### config.mk
export PLATFORM = asap7
export DESIGN_NAME = pipe_hold_ctrl
export DESIGN_NICKNAME = d
export VERILOG_FILES = /design/src/rtl/pipe_hold_ctrl.sv
export SDC_FILE = /design/constraint.sdc
export NUM_CORES = 1
export LEC_CHECK = 0
export CAP_MARGIN = 40
export CORE_AREA = 1 1 11.1 11.3
export CORNER = TC
export CTS_CLUSTER_DIAMETER = 50
export CTS_CLUSTER_SIZE = 14
export DETAILED_ROUTE_END_ITERATION = 8
export DIE_AREA = 0 0 12.1 12.3
export DONT_BUFFER_PORTS = 1
export PLACE_DENSITY_LB_ADDON = 0.12
export SLEW_MARGIN = 0
export SYNTH_ARGS = -nofsm -noshare
export SYNTH_HDL_FRONTEND = slang
export SYNTH_SLANG_ARGS = --single-unit
### constraint.sdc
# times in ps, capacitances in fF
create_clock -name clk -period 260 [get_ports clk]
set_clock_uncertainty 10 [all_clocks]
set_input_delay 52 -clock clk [delete_from_list [all_inputs] [get_ports clk]]
set_output_delay 52 -clock clk [all_outputs]
set_load 1 [all_outputs]
### src/rtl/pipe_hold_ctrl.sv
// Pipeline sequencer: drives per-stage hold/flush fields, redirect strobe and debug halt.
// Optional statistics counters are enabled by defining PIPE_HOLD_CTRL_STAT_EN.
module pipe_hold_ctrl #(
  parameter int unsigned FLUSH_CYCLES = 2,
  parameter int unsigned DRAIN_CYCLES = 3,
  parameter int unsigned ADDR_W       = 32
) (
  input  logic              clk,
  input  logic              rst,
  input  logic              jump_req_i,
  input  logic [ADDR_W-1:0] jump_addr_i,
  input  logic              ex_hold_i,
  input  logic              bus_hold_i,
  input  logic              dbg_halt_i,
  input  logic              dbg_resume_i,
  output logic              jump_flag_o,
  output logic [ADDR_W-1:0] jump_addr_o,
  output logic [7:0]        hold_o,
  output logic              halted_o,
  output logic [2:0]        state_o
`ifdef PIPE_HOLD_CTRL_STAT_EN
  ,
  output logic [31:0]       stall_cnt_o,
  output logic [31:0]       flush_cnt_o,
  output logic [31:0]       halt_cnt_o
`endif
);

  localparam int unsigned CNT_W = 4;

  localparam logic [1:0] F_RUN   = 2'b00;
  localparam logic [1:0] F_HOLD  = 2'b01;
  localparam logic [1:0] F_FLUSH = 2'b10;

  typedef enum logic [2:0] {
    ST_RUN    = 3'd0,
    ST_FLUSH  = 3'd1,
    ST_STALL  = 3'd2,
    ST_DRAIN  = 3'd3,
    ST_HALTED = 3'd4
  } state_e;

  state_e             state, state_nx;
  logic [CNT_W-1:0]   cnt, cnt_nx, cnt_dec;
  logic               pend_jump, pend_jump_nx;
  logic [ADDR_W-1:0]  pend_addr, pend_addr_nx;
  logic               pend_halt, pend_halt_nx;
  logic               halt_block, halt_block_nx;
  logic               jump_flag_nx;
  logic [ADDR_W-1:0]  jump_addr_nx;
  logic [1:0]         pc_f, if_id_f, id_ex_f, ex_mem_f;
  logic               stall_any;
  logic               halt_new;
  logic               can_jump;

  assign stall_any = bus_hold_i | ex_hold_i;
  // A halt still held across a resume must drop before it can halt again.
  assign halt_new  = dbg_halt_i & ~halt_block;
  assign can_jump  = ~jump_flag_o;
  assign cnt_dec   = (cnt == '0) ? '0 : cnt - CNT_W'(1);

  // State register
  always_ff @(posedge clk) begin
    if (rst) begin
      state <= ST_RUN;
    end else begin
      state <= state_nx;
    end
  end

  // Counter, pending requests and registered redirect outputs
  always_ff @(posedge clk) begin
    if (rst) begin
      cnt         <= '0;
      pend_jump   <= 1'b0;
      pend_addr   <= '0;
      pend_halt   <= 1'b0;
      halt_block  <= 1'b0;
      jump_flag_o <= 1'b0;
      jump_addr_o <= '0;
    end else begin
      cnt         <= cnt_nx;
      pend_jump   <= pend_jump_nx;
      pend_addr   <= pend_addr_nx;
      pend_halt   <= pend_halt_nx;
      halt_block  <= halt_block_nx;
      jump_flag_o <= jump_flag_nx;
      jump_addr_o <= jump_addr_nx;
    end
  end

  // Next-state and next-datapath logic
  always_comb begin
    state_nx      = state;
    cnt_nx        = cnt;
    pend_jump_nx  = pend_jump;
    pend_addr_nx  = pend_addr;
    pend_halt_nx  = pend_halt;
    halt_block_nx = halt_block & dbg_halt_i;
    jump_flag_nx  = 1'b0;
    jump_addr_nx  = jump_addr_o;
    case (state)
      ST_RUN: begin
        if (stall_any) begin
          state_nx = ST_STALL;
          if (jump_req_i) begin
            pend_jump_nx = 1'b1;
            pend_addr_nx = jump_addr_i;
          end
          if (halt_new) pend_halt_nx = 1'b1;
        end else if (jump_req_i && can_jump) begin
          jump_flag_nx = 1'b1;
          jump_addr_nx = jump_addr_i;
          state_nx     = ST_FLUSH;
          cnt_nx       = CNT_W'(FLUSH_CYCLES);
        end else if (halt_new || pend_halt) begin
          state_nx     = ST_DRAIN;
          cnt_nx       = CNT_W'(DRAIN_CYCLES);
          pend_halt_nx = 1'b0;
        end
      end
      ST_STALL: begin
        if (halt_new) pend_halt_nx = 1'b1;
        if (stall_any) begin
          // Keep the oldest redirect; later ones are on its wrong path.
          if (jump_req_i && !pend_jump) begin
            pend_jump_nx = 1'b1;
            pend_addr_nx = jump_addr_i;
          end
        end else if (pend_jump || jump_req_i) begin
          jump_flag_nx = 1'b1;
          jump_addr_nx = pend_jump ? pend_addr : jump_addr_i;
          pend_jump_nx = 1'b0;
          state_nx     = ST_FLUSH;
          cnt_nx       = CNT_W'(FLUSH_CYCLES);
        end else begin
          state_nx = ST_RUN;
        end
      end
      ST_FLUSH: begin
        if (halt_new) pend_halt_nx = 1'b1;
        if (!bus_hold_i) begin
          cnt_nx = cnt_dec;
          if (cnt_dec == '0) state_nx = ST_RUN;
        end
      end
      ST_DRAIN: begin
        if (jump_req_i && can_jump) begin
          jump_flag_nx = 1'b1;
          jump_addr_nx = jump_addr_i;
          cnt_nx       = CNT_W'(DRAIN_CYCLES);
        end else if (!bus_hold_i) begin
          cnt_nx = cnt_dec;
          if (cnt_dec == '0) state_nx = ST_HALTED;
        end
      end
      ST_HALTED: begin
        if (dbg_resume_i) begin
          state_nx      = ST_RUN;
          halt_block_nx = dbg_halt_i;
        end
      end
      default: state_nx = ST_RUN;
    endcase
  end

  // Per-stage field decode; a busy data bus freezes every stage
  always_comb begin
    pc_f     = F_RUN;
    if_id_f  = F_RUN;
    id_ex_f  = F_RUN;
    ex_mem_f = F_RUN;
    halted_o = 1'b0;
    case (state)
      ST_RUN, ST_STALL: begin
        if (bus_hold_i) begin
          pc_f     = F_HOLD;
          if_id_f  = F_HOLD;
          id_ex_f  = F_HOLD;
          ex_mem_f = F_HOLD;
        end else if (ex_hold_i) begin
          pc_f     = F_HOLD;
          if_id_f  = F_HOLD;
          id_ex_f  = F_HOLD;
          ex_mem_f = F_FLUSH;
        end
      end
      ST_FLUSH: begin
        if (bus_hold_i) begin
          pc_f     = F_HOLD;
          if_id_f  = F_HOLD;
          id_ex_f  = F_HOLD;
          ex_mem_f = F_HOLD;
        end else begin
          if_id_f  = F_FLUSH;
          id_ex_f  = F_FLUSH;
        end
      end
      ST_DRAIN: begin
        if (bus_hold_i) begin
          pc_f     = F_HOLD;
          if_id_f  = F_HOLD;
          id_ex_f  = F_HOLD;
          ex_mem_f = F_HOLD;
        end else begin
          pc_f     = F_HOLD;
          if_id_f  = F_FLUSH;
        end
      end
      ST_HALTED: begin
        pc_f     = F_HOLD;
        if_id_f  = F_HOLD;
        id_ex_f  = F_HOLD;
        ex_mem_f = F_HOLD;
        halted_o = 1'b1;
      end
      default: ;
    endcase
  end

  assign hold_o  = {ex_mem_f, id_ex_f, if_id_f, pc_f};
  assign state_o = state;

`ifdef PIPE_HOLD_CTRL_STAT_EN
  logic any_hold;
  assign any_hold = (pc_f == F_HOLD) || (if_id_f == F_HOLD) ||
                    (id_ex_f == F_HOLD) || (ex_mem_f == F_HOLD);

  // Free-running event counters, wrapping at 2^32
  always_ff @(posedge clk) begin
    if (rst) begin
      stall_cnt_o <= '0;
      flush_cnt_o <= '0;
      halt_cnt_o  <= '0;
    end else begin
      if (any_hold)     stall_cnt_o <= stall_cnt_o + 32'd1;
      if (jump_flag_nx) flush_cnt_o <= flush_cnt_o + 32'd1;
      if ((state != ST_HALTED) && (state_nx == ST_HALTED))
        halt_cnt_o <= halt_cnt_o + 32'd1;
    end
  end
`endif

endmodule
==> out/metrics.csv, run 1 <==
stage,metric,value,unit
outcome,status,"complete, but fails checks",
outcome,failing checks,setup timing,
sta,Max-slew headroom,0.768,
clock_tree,CTS Buf Count,9,
critical_path,Crit. End Element,output port,
sta,endpoints failing setup,82,
detailed_routing,DRT iter0 DRCs,80,
sta,Tightest Pin Transition,74.4,ps
layout,area grow syn2layout,40.4,%
detailed_routing,WL M4,120,um
yosys,Yosys reg bits,75,
clock_tree,H-tree Lvls,3,
sta,TNS Setup,-3339,ps
critical_path,RR Startpoint,state_o[0],
floorplan,total core area,100,um2
yosys,leading area contributor after synthesis,DFFHQNx1,
layout,share of cells above drive strength 1,0.594,
power_and_ir_drop,Lkg Pwr,82.1,nW
power_and_ir_drop,"IR drop worst, VDD",0.00755,V
detailed_routing,top layer in use,M5,
grt,Total Routing Usage GR,0.104,
sta,fmax,3.20,GHz
sta,post-route setup slack,-52.2,ps
yosys,most common flop cell mapped by yosys,DFFHQNx1,
placement,post-place instance area,58.1,um2
placement,pre-CTS setup slack,-22.1,ps
detailed_routing,routed wire length per instance,1.95,um
detailed_routing,routed length on M2,485,um
job,Max-cap violations,0,
detailed_routing,drt pass-1 iters,4,
critical_path,"Worst Path Class, Setup",reg2out,
floorplan,die width,12.1,um
critical_path,Critical Path AT,250,ps
hold_path,Cells on Worst Hold Path,2,
power_and_ir_drop,P per Cell Area,18000,nW/um2
grt,grt ovf,0,
sta,Final min period,312,ps
grt,vias in the first global route,4131,
yosys,"top cells by area, synth","DFFHQNx1 40%, OA211x2 15%, NAND2x1 12%",
yosys,Yosys cell types,29,
sta,period utilization,1.20,
critical_path,R2R Path End,jump_addr_o[16],
yosys,Commonest cells post-synth,"75 x DFFHQNx1, 72 x NAND2x1, 68 x OA211x2, 45 x INVx1, 39 x OA21x2",
yosys,yosys warns,1,
detailed_routing,via/cell ratio,6.79,
grt,global-route wire length before repair,2000,um
yosys,"count leader, synth",DFFHQNx1,
yosys,Post-Syn Area,54.3,um2
critical_path,Worst Path Max Fanout,3,
clock_tree,Clock Pin Slew Worst Setup and Hold Paths,39,ps
detailed_routing,"antenna viol nets, final",0,
critical_path,Worst R2R Path Depth,9,
critical_path,crit start category,flip-flop,
layout,Final Cell Area,76.2,um2
clock_tree,Clock Tree Buf Depth,2,
layout,Final Core Density,0.760,
sta,Fin. Hold Viols,0,
detailed_routing,wire length on M3,647,um
sta,Slew Limit Fails,0,
hold_path,Hold Crit Class,in2reg,
detailed_routing,DR vias,4513,
placement,GP Congestion,0.530,
critical_path,FF-to-FF setup slack,-52,ps
placement,post-DP HPWL,692,um
yosys,Synth top area share,0.403,
yosys,post-synthesis instance total,429,
yosys,Syn Nets,468,
layout,filler cell count,454,
yosys,"Seq/Total Area, Yosys",0.403,
hold_path,Min-Delay Endpoint,jump_addr_o[31],
layout,Antenna Cells,0,
hold_path,Hold Crit Start,jump_addr_i[31],
floorplan,Initial Util,0.541,
critical_path,critical path required time,198,ps
clock_tree,later-pin clock latency in the skew report,67,ps
clock_tree,clock sink total,75,
detailed_routing,DRC,0,
yosys,post-synthesis async set-or-reset flop share,0,
yosys,"Avg Cell Area, Syn",0.127,um2
layout,final net count,626,
floorplan,die area,149,um2
floorplan,height of the die,12.3,um
clock_tree,CTS tree,built,
placement,Port Buf Inserts,0,
clock_tree,Root Driver,BUFx2,
sta,hold slack,6.07,ps
floorplan,Ports,84,
sta,RSZ-0062 raised after global routing,true,
detailed_routing,Post-Route WL,1300,um
grt,largest net degree at the start of global routing,35,
floorplan,std cell rows,37,
-- worst max-delay path by stage --
stage	cells past startpoint	slack (ps)	from	end
final	5	-52	state_o[0]	hold_o[0]
after global routing	6	-65	state_o[0]	hold_o[0]
after CTS	6	-52	state_o[0]	hold_o[0]
after detailed placement	6	-22	state_o[1]	jump_addr_o[1]
after global placement	6	-19	state_o[1]	jump_addr_o[26]
after floorplan	8	-29	state_o[2]	jump_addr_o[10]
-- per-layer routing --
| metal | up-vias | global-route usage |
|---|---|---|
| M7 | - | 0 |
| M4 | 53 | 0.0354 |
| M3 | 299 | 0.205 |
| M1 | 1764 | - |
| M5 | 0 | 0.0366 |
| M6 | 0 | 0 |
| M2 | 2397 | 0.231 |
-- area by class of cell --
cell class / instances / area, um2 / area share
Tap cell: 74 / 2.16 / 0.0283
Timing Repair Buffer: 183 / 19.7 / 0.258
Tie cell: 1 / 0.0437 / 0.000574
Clock buffer: 12 / 1.09 / 0.0143
Multi-Input combinational cell: 271 / 29.0 / 0.381
Sequential cell: 75 / 21.9 / 0.287
Inverter: 46 / 2.11 / 0.0277
Clock inverter: 3 / 0.248 / 0.00325
-- per-stage QoR --
step           cells  total power, mW
3_5_place_dp     514            0.935
6_report         665             1.37
5_1_grt          665             1.41
4_1_cts          632             1.31
2_1_floorplan    429            0.860
3_3_place_gp     514            0.933
-- worst max-delay path: stages (launching register included) --
cell and delay, ps:
DFFHQNx1 64, BUFx6f 26, BUFx6f 18, AO21x1 24, AO21x1 26, AO21x1 25
-- repair_timing --
item	4_1_cts	5_1_grt
gates resized for setup	90	40
setup buffers	30	5
pin swaps	27	34
gates cloned	15	2
hold buffers	58	28
hold endpoints to repair	41	34
endpoints found under the setup margin	79	83
-- layout by cell type (no fill, tap or decap), types with 3 or more instances in the layout --
cell type / Yosys / layout
OA211x2: 68 / 68
AND3x1: 9 / 8
BUFx12f: 0 / 14
OR3x1: 4 / 4
AND4x1: 5 / 3
AND2x2: 7 / 6
AO21x1: 10 / 10
NOR2x1: 37 / 37
NAND2x2: 0 / 26
INVx3: 1 / 3
INVx1: 45 / 42
BUFx4f: 0 / 3
OA21x2: 39 / 39
BUFx6f: 5 / 42
NAND2x1: 72 / 46
DFFHQNx1: 75 / 75
BUFx2: 24 / 95
BUFx3: 7 / 40
-- where the power goes --
| group | internal [mW] | switching (mW) | total, mW |
|---|---|---|---|
| sequential | 0.450 | 0.0564 | 0.506 |
| clock | 0.0703 | 0.124 | 0.195 |
| combinational | 0.399 | 0.274 | 0.673 |
-- sequential cells by signal, indices dropped and copies added, names as in the netlist --
register / cells
jump_flag_o: 1
state_o: 3
pend_addr: 32
cnt: 4
pend_halt: 1
halt_block: 1
jump_addr_o: 32
pend_jump: 1
-- cell families after synthesis --
kind of cell	synth area share
flip-flops	0.403
AO/OA/AOI/OAI	0.264
AND/OR/NAND/NOR	0.237
buffers and inverters	0.0945
other	0.000806
No activity file was read; power rests on OpenSTA's default activity.
==> run 2: changes to the inputs <==
--- a/config.mk
+++ b/config.mk
@@ -6,12 +6,12 @@
 export NUM_CORES = 1
 export LEC_CHECK = 0
 export CAP_MARGIN = 40
-export CORE_AREA = 1 1 11.1 11.3
+export CORE_AREA = 1 1 13 9.7
 export CORNER = TC
 export CTS_CLUSTER_DIAMETER = 50
 export CTS_CLUSTER_SIZE = 14
 export DETAILED_ROUTE_END_ITERATION = 8
-export DIE_AREA = 0 0 12.1 12.3
+export DIE_AREA = 0 0 14 10.7
 export DONT_BUFFER_PORTS = 1
 export PLACE_DENSITY_LB_ADDON = 0.12
 export SLEW_MARGIN = 0
==> constraint.sdc (replaced) <==
# times in ps, capacitances in fF
create_clock -name clk -period 400 [get_ports clk]
set_clock_uncertainty 10 [all_clocks]
set_input_delay 80 -clock clk [delete_from_list [all_inputs] [get_ports clk]]
set_output_delay 80 -clock clk [all_outputs]
set_load 1 [all_outputs]
==> run 2 against run 1 <==
The flow now finishes without violations. First-iteration DRC count up 81%. Worst hold slack lost 0.85 ps. Flip-flop and latch count is the same. Clock power down 32%. Via count decreased by 21%. Sequential share of layout area rose by 11 points. Cell area decreased by 27%. Combinational power fell by 67%. Sequential power down 35%. Cell count fell by 28%. Critical path depth shrank 1. Critical path type unchanged. Critical endpoint unchanged. Largest cell class unchanged. Highest routed layer unchanged.
==> out/metrics.csv, run 2 (synthesis results as in run 1) <==
stage,metric,value,unit,change
outcome,status,"finished, final reports clean",,"was complete, but fails checks"
sta,post-route setup slack,15.1,ps,was -52.2 ps
layout,area of the multi-input gates,27.3,um2,was 29.0 um2
layout,filler cell count,521,,was 454
detailed_routing,DRC,0,,unchanged
critical_path,Critical Path AT,295,ps,was 250 ps
detailed_routing,DR vias,3547,,was 4513
floorplan,total core area,99.9,um2,was 100 um2
floorplan,Initial Util,0.543,,was 0.541
critical_path,Worst Path Max Fanout,10,,was 3
floorplan,die width,14,um,was 12.1 um
power_and_ir_drop,Int Power,455,uW,was 920 uW
layout,most frequent cells in the layout,"73 x DFFHQNx1, 72 x NAND2x1, 68 x OA211x2",,"was 95 x BUFx2, 75 x DFFHQNx1, 68 x OA211x2"
sta,fmax,2.60,GHz,
sta,RSZ-0062 raised after global routing,false,,was true
grt,grt ovf,0,,unchanged
critical_path,Crit path top cell by count,AO21x1,,unchanged
detailed_routing,DRT iter0 DRCs,145,,was 80
critical_path,Crit. End Element,output port,,unchanged
critical_path,crit start category,flip-flop,,unchanged
power_and_ir_drop,"IR drop worst, VDD",0.00254,V,was 0.00755 V
floorplan,Ports,84,,unchanged
power_and_ir_drop,Comb power frac,0.325,,was 0.490
sta,Final min period,385,ps,
clock_tree,CTS tree,built,,unchanged
grt,Total Routing Usage GR,0.0794,,was 0.104
sta,Max-slew headroom,0.518,,was 0.768
detailed_routing,routed wire length per instance,2.01,um,was 1.95 um
layout,Antenna Cells,0,,unchanged
sta,Tightest Pin Transition,154,ps,was 74.4 ps
floorplan,die area,150,um2,was 149 um2
floorplan,std cell rows,31,,was 37
detailed_routing,via/cell ratio,7.44,,was 6.79
placement,post-place instance area,53.9,um2,was 58.1 um2
power_and_ir_drop,Seq pwr share,0.482,,was 0.369
grt,global-route wire length before repair,1550,um,was 2000 um
power_and_ir_drop,switching pwr,232,uW,was 454 uW
detailed_routing,Post-Route WL,958,um,was 1300 um
detailed_routing,WL M4,101,um,was 120 um
clock_tree,CTS Buf Count,9,,unchanged
power_and_ir_drop,Lkg Pwr,50.0,nW,was 82.1 nW
clock_tree,"Setup Fix Bufs, Post-CTS",0,,was 30
critical_path,FF-to-FF setup slack,57,ps,was -52 ps
detailed_routing,"antenna viol nets, final",0,,unchanged
layout,"most common cell after layout, fill and taps aside",DFFHQNx1,,was BUFx2
sta,period utilization,0.962,,
detailed_routing,routed length on M2,396,um,was 485 um
hold_path,Hold Crit Class,in2reg,,unchanged
placement,post-DP HPWL,633,um,was 692 um
critical_path,crit path max-delay cell type,DFFHQNx2,,was DFFHQNx1
layout,area grow syn2layout,2.20,%,was 40.4%
clock_tree,Clock Pin Slew Worst Setup and Hold Paths,23,ps,was 39 ps
sta,Fin. Hold Viols,0,,unchanged
placement,# placed instances,462,,was 514
grt,largest net degree at the start of global routing,65,,was 35
layout,Final Core Density,0.555,,was 0.760
layout,final net count,451,,was 626
critical_path,Slowest Stage Delay on Critical Path,86,ps,was 64 ps
clock_tree,clock sink total,75,,unchanged
floorplan,height of the die,10.7,um,was 12.3 um
sta,hold slack,5.22,ps,was 6.07 ps
critical_path,crit-path cells,"NAND2x1, NOR2x1, AO21x1, AO21x1",,"was BUFx6f, BUFx6f, AO21x1, AO21x1, AO21x1"
grt,vias in the first global route,3352,,was 4131
detailed_routing,wire length on M3,391,um,was 647 um
sta,endpoints failing setup,0,,was 82
layout,share of cells above drive strength 1,0.347,,was 0.594
clock_tree,H-tree Lvls,3,,unchanged
power_and_ir_drop,sw frac,0.338,,was 0.331
sta,TNS Setup,0,ps,was -3339 ps
power_and_ir_drop,P per Cell Area,12400,nW/um2,was 18000 nW/um2
layout,Final Cell Area,55.5,um2,was 76.2 um2
placement,Port Buf Inserts,0,,unchanged
critical_path,critical path required time,310,ps,was 198 ps
placement,pre-CTS setup slack,54.0,ps,was -22.1 ps
layout,Register Area,21.9,um2,about the same
power_and_ir_drop,total power,688,uW,was 1.37 mW
sta,Slew Limit Fails,0,,unchanged
placement,GP Congestion,0.520,,was 0.530
layout,Final Instance Count excl. Fillers,477,,was 665
critical_path,"Worst Path Class, Setup",reg2out,,unchanged
job,Max-cap violations,0,,unchanged
power_and_ir_drop,clock power share,0.193,,was 0.142
clock_tree,later-pin clock latency in the skew report,63,ps,was 67 ps
clock_tree,Root Driver,BUFx4,,was BUFx2
detailed_routing,drt pass-1 iters,3,,was 4
layout,biggest regs,"jump_addr_o (32), pend_addr (32), cnt (4)",,unchanged
clock_tree,Clock Tree Buf Depth,2,,unchanged
## run 2: layout make-up
type                    count  share of cell area
multi-input cells         271               0.491
flip-flops and latches     75               0.395
inverters                  46              0.0371
well taps                  62              0.0326
clock buffers              10              0.0202
repair buffers              8              0.0176
clock inverters             4             0.00578
tie cells                   1            0.000788
## run 2: path summary, 6_finish.rpt
| check | startpoint | end | cells after the start |
|---|---|---|---|
| max | state_o[1] | hold_o[0] | 4 |
| min | dbg_halt_i | halt_block | 1 |
| max reg2reg | state_o[0] | jump_addr_o[17] | 6 |
| min reg2reg | cnt[3] | cnt[3] | 1 |
## run 2: critical path, delay by kind of cell (launching register included)
kind,cells,cell delay (ps)
AOI/OAI and AO/OA,2,66
DFF,1,86
and+or+nand+nor,2,78
## run 2: what timing repair did
action                                  in CTS  in global routing
hold endpoints to repair                     2                  0
endpoints found under the setup margin       0                  1
hold buffers                                 1                  0
gates resized for setup                      0                  2
## run 2: power by group through the flow
| stage | Sequential, mW | Combinational [mW] | Clock (mW) |
|---|---|---|---|
| finish | 0.331 | 0.224 | 0.133 |
| global route | 0.334 | 0.236 | 0.142 |
| CTS | 0.331 | 0.224 | 0.136 |
| detailed placement | 0.340 | 0.222 | 0 |
| global placement | 0.341 | 0.221 | 0 |
| floorplan | 0.332 | 0.224 | 0 |
## run 2: layer usage
| layer | GRT usage | vias up | part of all wire |
|---|---|---|---|
| M2 | 0.185 | 1879 | 0.41 |
| M1 | - | 1413 | - |
| M4 | 0.0349 | 60 | 0.11 |
| M3 | 0.135 | 195 | 0.41 |
| M5 | 0.0376 | 0 | 0.071 |
| M7 | 0 | - | 0 |
| M6 | 0 | 0 | 0 |
==> run 3: changes to the inputs <==
--- a/config.mk
+++ b/config.mk
@@ -13,6 +13,7 @@
 export DETAILED_ROUTE_END_ITERATION = 8
 export DIE_AREA = 0 0 14 10.7
 export DONT_BUFFER_PORTS = 1
+export HOLD_SLACK_MARGIN = 12.0
 export PLACE_DENSITY_LB_ADDON = 0.12
 export SLEW_MARGIN = 0
 export SYNTH_ARGS = -nofsm -noshare
==> run 3 against run 2 <==
Fmax is 0.41% higher. Worst hold slack gained 13 ps. Sequential power barely moved. First-iteration DRC count is 12% lower. Cell area grew 0.26%. Critical path type unchanged. Critical endpoint unchanged.
==> out/metrics.csv, run 3 (synthesis results as in run 1) <==
stage,metric,value,unit,change
outcome,status,"finished, final reports clean",,unchanged
layout,"most common cell after layout, fill and taps aside",DFFHQNx1,,unchanged
power_and_ir_drop,sw frac,0.337,,was 0.338
detailed_routing,DRT iter0 DRCs,127,,was 145
grt,global-route wire length before repair,1550,um,unchanged
layout,share of cells above drive strength 1,0.350,,was 0.347
layout,Register Area,21.9,um2,unchanged
sta,Max-slew headroom,0.486,,was 0.518
critical_path,critical path required time,310,ps,about the same
sta,Tightest Pin Transition,165,ps,was 154 ps
detailed_routing,DR vias,3549,,was 3547
power_and_ir_drop,clock power share,0.193,,about the same
detailed_routing,DRC,0,,unchanged
power_and_ir_drop,switching pwr,232,uW,about the same
critical_path,Slowest Stage Delay on Critical Path,86,ps,about the same
floorplan,total core area,99.9,um2,unchanged
placement,post-DP HPWL,633,um,unchanged
sta,period utilization,0.958,,was 0.962
sta,endpoints failing setup,0,,unchanged
sta,Slew Limit Fails,0,,unchanged
critical_path,crit-path cells,"NAND2x1, NOR2x1, AO21x1, AO21x1",,unchanged
clock_tree,later-pin clock latency in the skew report,62,ps,was 63 ps
floorplan,height of the die,10.7,um,unchanged
clock_tree,CTS Buf Count,9,,unchanged
sta,fmax,2.61,GHz,was 2.60 GHz
floorplan,Initial Util,0.543,,unchanged
grt,grt ovf,0,,unchanged
layout,area of the multi-input gates,27.3,um2,unchanged
power_and_ir_drop,P per Cell Area,12400,nW/um2,about the same
critical_path,Critical Path AT,293,ps,was 295 ps
layout,Antenna Cells,0,,unchanged
detailed_routing,routed wire length per instance,2.00,um,was 2.01 um
critical_path,crit start category,flip-flop,,unchanged
layout,area grow syn2layout,2.47,%,was 2.20%
grt,vias in the first global route,3355,,was 3352
detailed_routing,"antenna viol nets, final",0,,unchanged
power_and_ir_drop,Comb power frac,0.326,,was 0.325
floorplan,std cell rows,31,,unchanged
hold_path,Cells on Worst Hold Path,2,,was 1
placement,# placed instances,462,,unchanged
critical_path,Worst Path Max Fanout,10,,unchanged
grt,routing usage on M4,0.0349,,unchanged
power_and_ir_drop,Lkg Pwr,50.1,nW,was 50.0 nW
layout,Final Instance Count excl. Fillers,479,,was 477
placement,Port Buf Inserts,0,,unchanged
clock_tree,"Setup Fix Bufs, Post-CTS",0,,unchanged
sta,Fin. Hold Viols,0,,unchanged
critical_path,crit path max-delay cell type,DFFHQNx2,,unchanged
critical_path,"Worst Path Class, Setup",reg2out,,unchanged
clock_tree,Clock Tree Buf Depth,2,,unchanged
grt,M3 Track Usage GR,0.135,,unchanged
clock_tree,CTS tree,built,,unchanged
floorplan,die area,150,um2,unchanged
critical_path,Crit path top cell by count,AO21x1,,unchanged
placement,GP Congestion,0.520,,unchanged
layout,most frequent cells in the layout,"73 x DFFHQNx1, 72 x NAND2x1, 68 x OA211x2",,unchanged
sta,TNS Setup,0,ps,unchanged
floorplan,Ports,84,,unchanged
job,Max-cap violations,0,,unchanged
hold_path,Hold Crit Class,in2reg,,unchanged
grt,busiest grt layer,M2,,unchanged
power_and_ir_drop,Seq pwr share,0.482,,about the same
power_and_ir_drop,"IR drop worst, VDD",0.00254,V,about the same
clock_tree,Clock Pin Slew Worst Setup and Hold Paths,22,ps,was 23 ps
critical_path,Worst R2R Path Depth,6,,unchanged
grt,largest net degree at the start of global routing,65,,unchanged
power_and_ir_drop,Int Power,456,uW,was 455 uW
grt,Total Routing Usage GR,0.0794,,unchanged
detailed_routing,drt pass-1 iters,4,,was 3
clock_tree,H-tree Lvls,3,,unchanged
detailed_routing,via/cell ratio,7.41,,was 7.44
clock_tree,clock sink total,75,,unchanged
layout,filler cell count,526,,was 521
floorplan,die width,14,um,unchanged
detailed_routing,Post-Route WL,957,um,was 958 um
layout,biggest regs,"jump_addr_o (32), pend_addr (32), cnt (4)",,unchanged
clock_tree,Root Driver,BUFx4,,unchanged
sta,Final min period,383,ps,was 385 ps
layout,final net count,453,,was 451
critical_path,Crit. End Element,output port,,unchanged
sta,RSZ-0062 raised after global routing,false,,unchanged
grt,M2 usage,0.185,,unchanged
[run 3: changes by cell type in the layout (fill, tap and decap cells not counted), sizes merged]
cell | before | now
BUF | 18 | 20
[run 3: worst max-delay path, delay by kind of cell (launching register included)]
| kind | cells | cell delay (ps) |
|---|---|---|
| AO/OA/AOI/OAI | 2 | 66 |
| flip-flops | 1 | 86 |
| AND/OR/NAND/NOR | 2 | 78 |
[run 3: repair_timing]
action,4_1_cts,5_1_grt
hold buffers,2,1
endpoints found under the hold margin,4,2
setup endpoints to repair,0,1
gates resized for setup,0,2
[run 3: per-stage QoR]
step | total power, mW | hold WS, ps | worst slack (ps) | utilization | instance area, um2
floorplan | 0.556 | 48.5 | 79.8 | - | 54.3
global placement | 0.562 | 50.2 | 60.6 | 0.540 | 53.9
detailed placement | 0.563 | 50.7 | 54.0 | 0.540 | 53.9
CTS | 0.691 | 12.8 | 1.76 | 0.556 | 55.5
global route | 0.713 | 14.7 | 4.81 | 0.557 | 55.6
finish | 0.688 | 18.1 | 16.7 | 0.557 | 55.6
[run 3: area by class of cell]
| type | count | share of cell area |
|---|---|---|
| multi-input cells | 271 | 0.490 |
| flip-flops and latches | 75 | 0.394 |
| inverters | 46 | 0.0370 |
| well taps | 62 | 0.0325 |
| clock buffers | 10 | 0.0202 |
| repair buffers | 10 | 0.0202 |
| clock inverters | 4 | 0.00577 |
| tie cells | 1 | 0.000786 |
[run 3: worst paths after layout]
kind	from	to	slack (ps)
setup / recovery	state_o[1]	hold_o[0]	17
hold / removal	rst	state_o[2]	18
setup reg to reg	state_o[2]	pend_addr[25]	52
hold reg to reg	cnt[3]	cnt[3]	51
[run 3: routing by layer]
| layer | share of wire | routed length [um] | vias up |
|---|---|---|---|
| M1 | - | - | 1417 |
| M2 | 0.41 | 394 | 1886 |
| M3 | 0.41 | 393 | 186 |
| M4 | 0.10 | 100 | 60 |
| M5 | 0.072 | 69 | 0 |
| M6 | 0 | 0 | 0 |
| M7 | 0 | 0 | - |
[run 3: power by group through the flow]
| stage | registers [mW] | logic (mW) | clock network (mW) |
|---|---|---|---|
| 6_report | 0.331 | 0.224 | 0.133 |
| 3_3_place_gp | 0.341 | 0.221 | 0 |
| 5_1_grt | 0.334 | 0.237 | 0.142 |
| 3_5_place_dp | 0.340 | 0.222 | 0 |
| 2_1_floorplan | 0.332 | 0.224 | 0 |
| 4_1_cts | 0.331 | 0.224 | 0.136 |
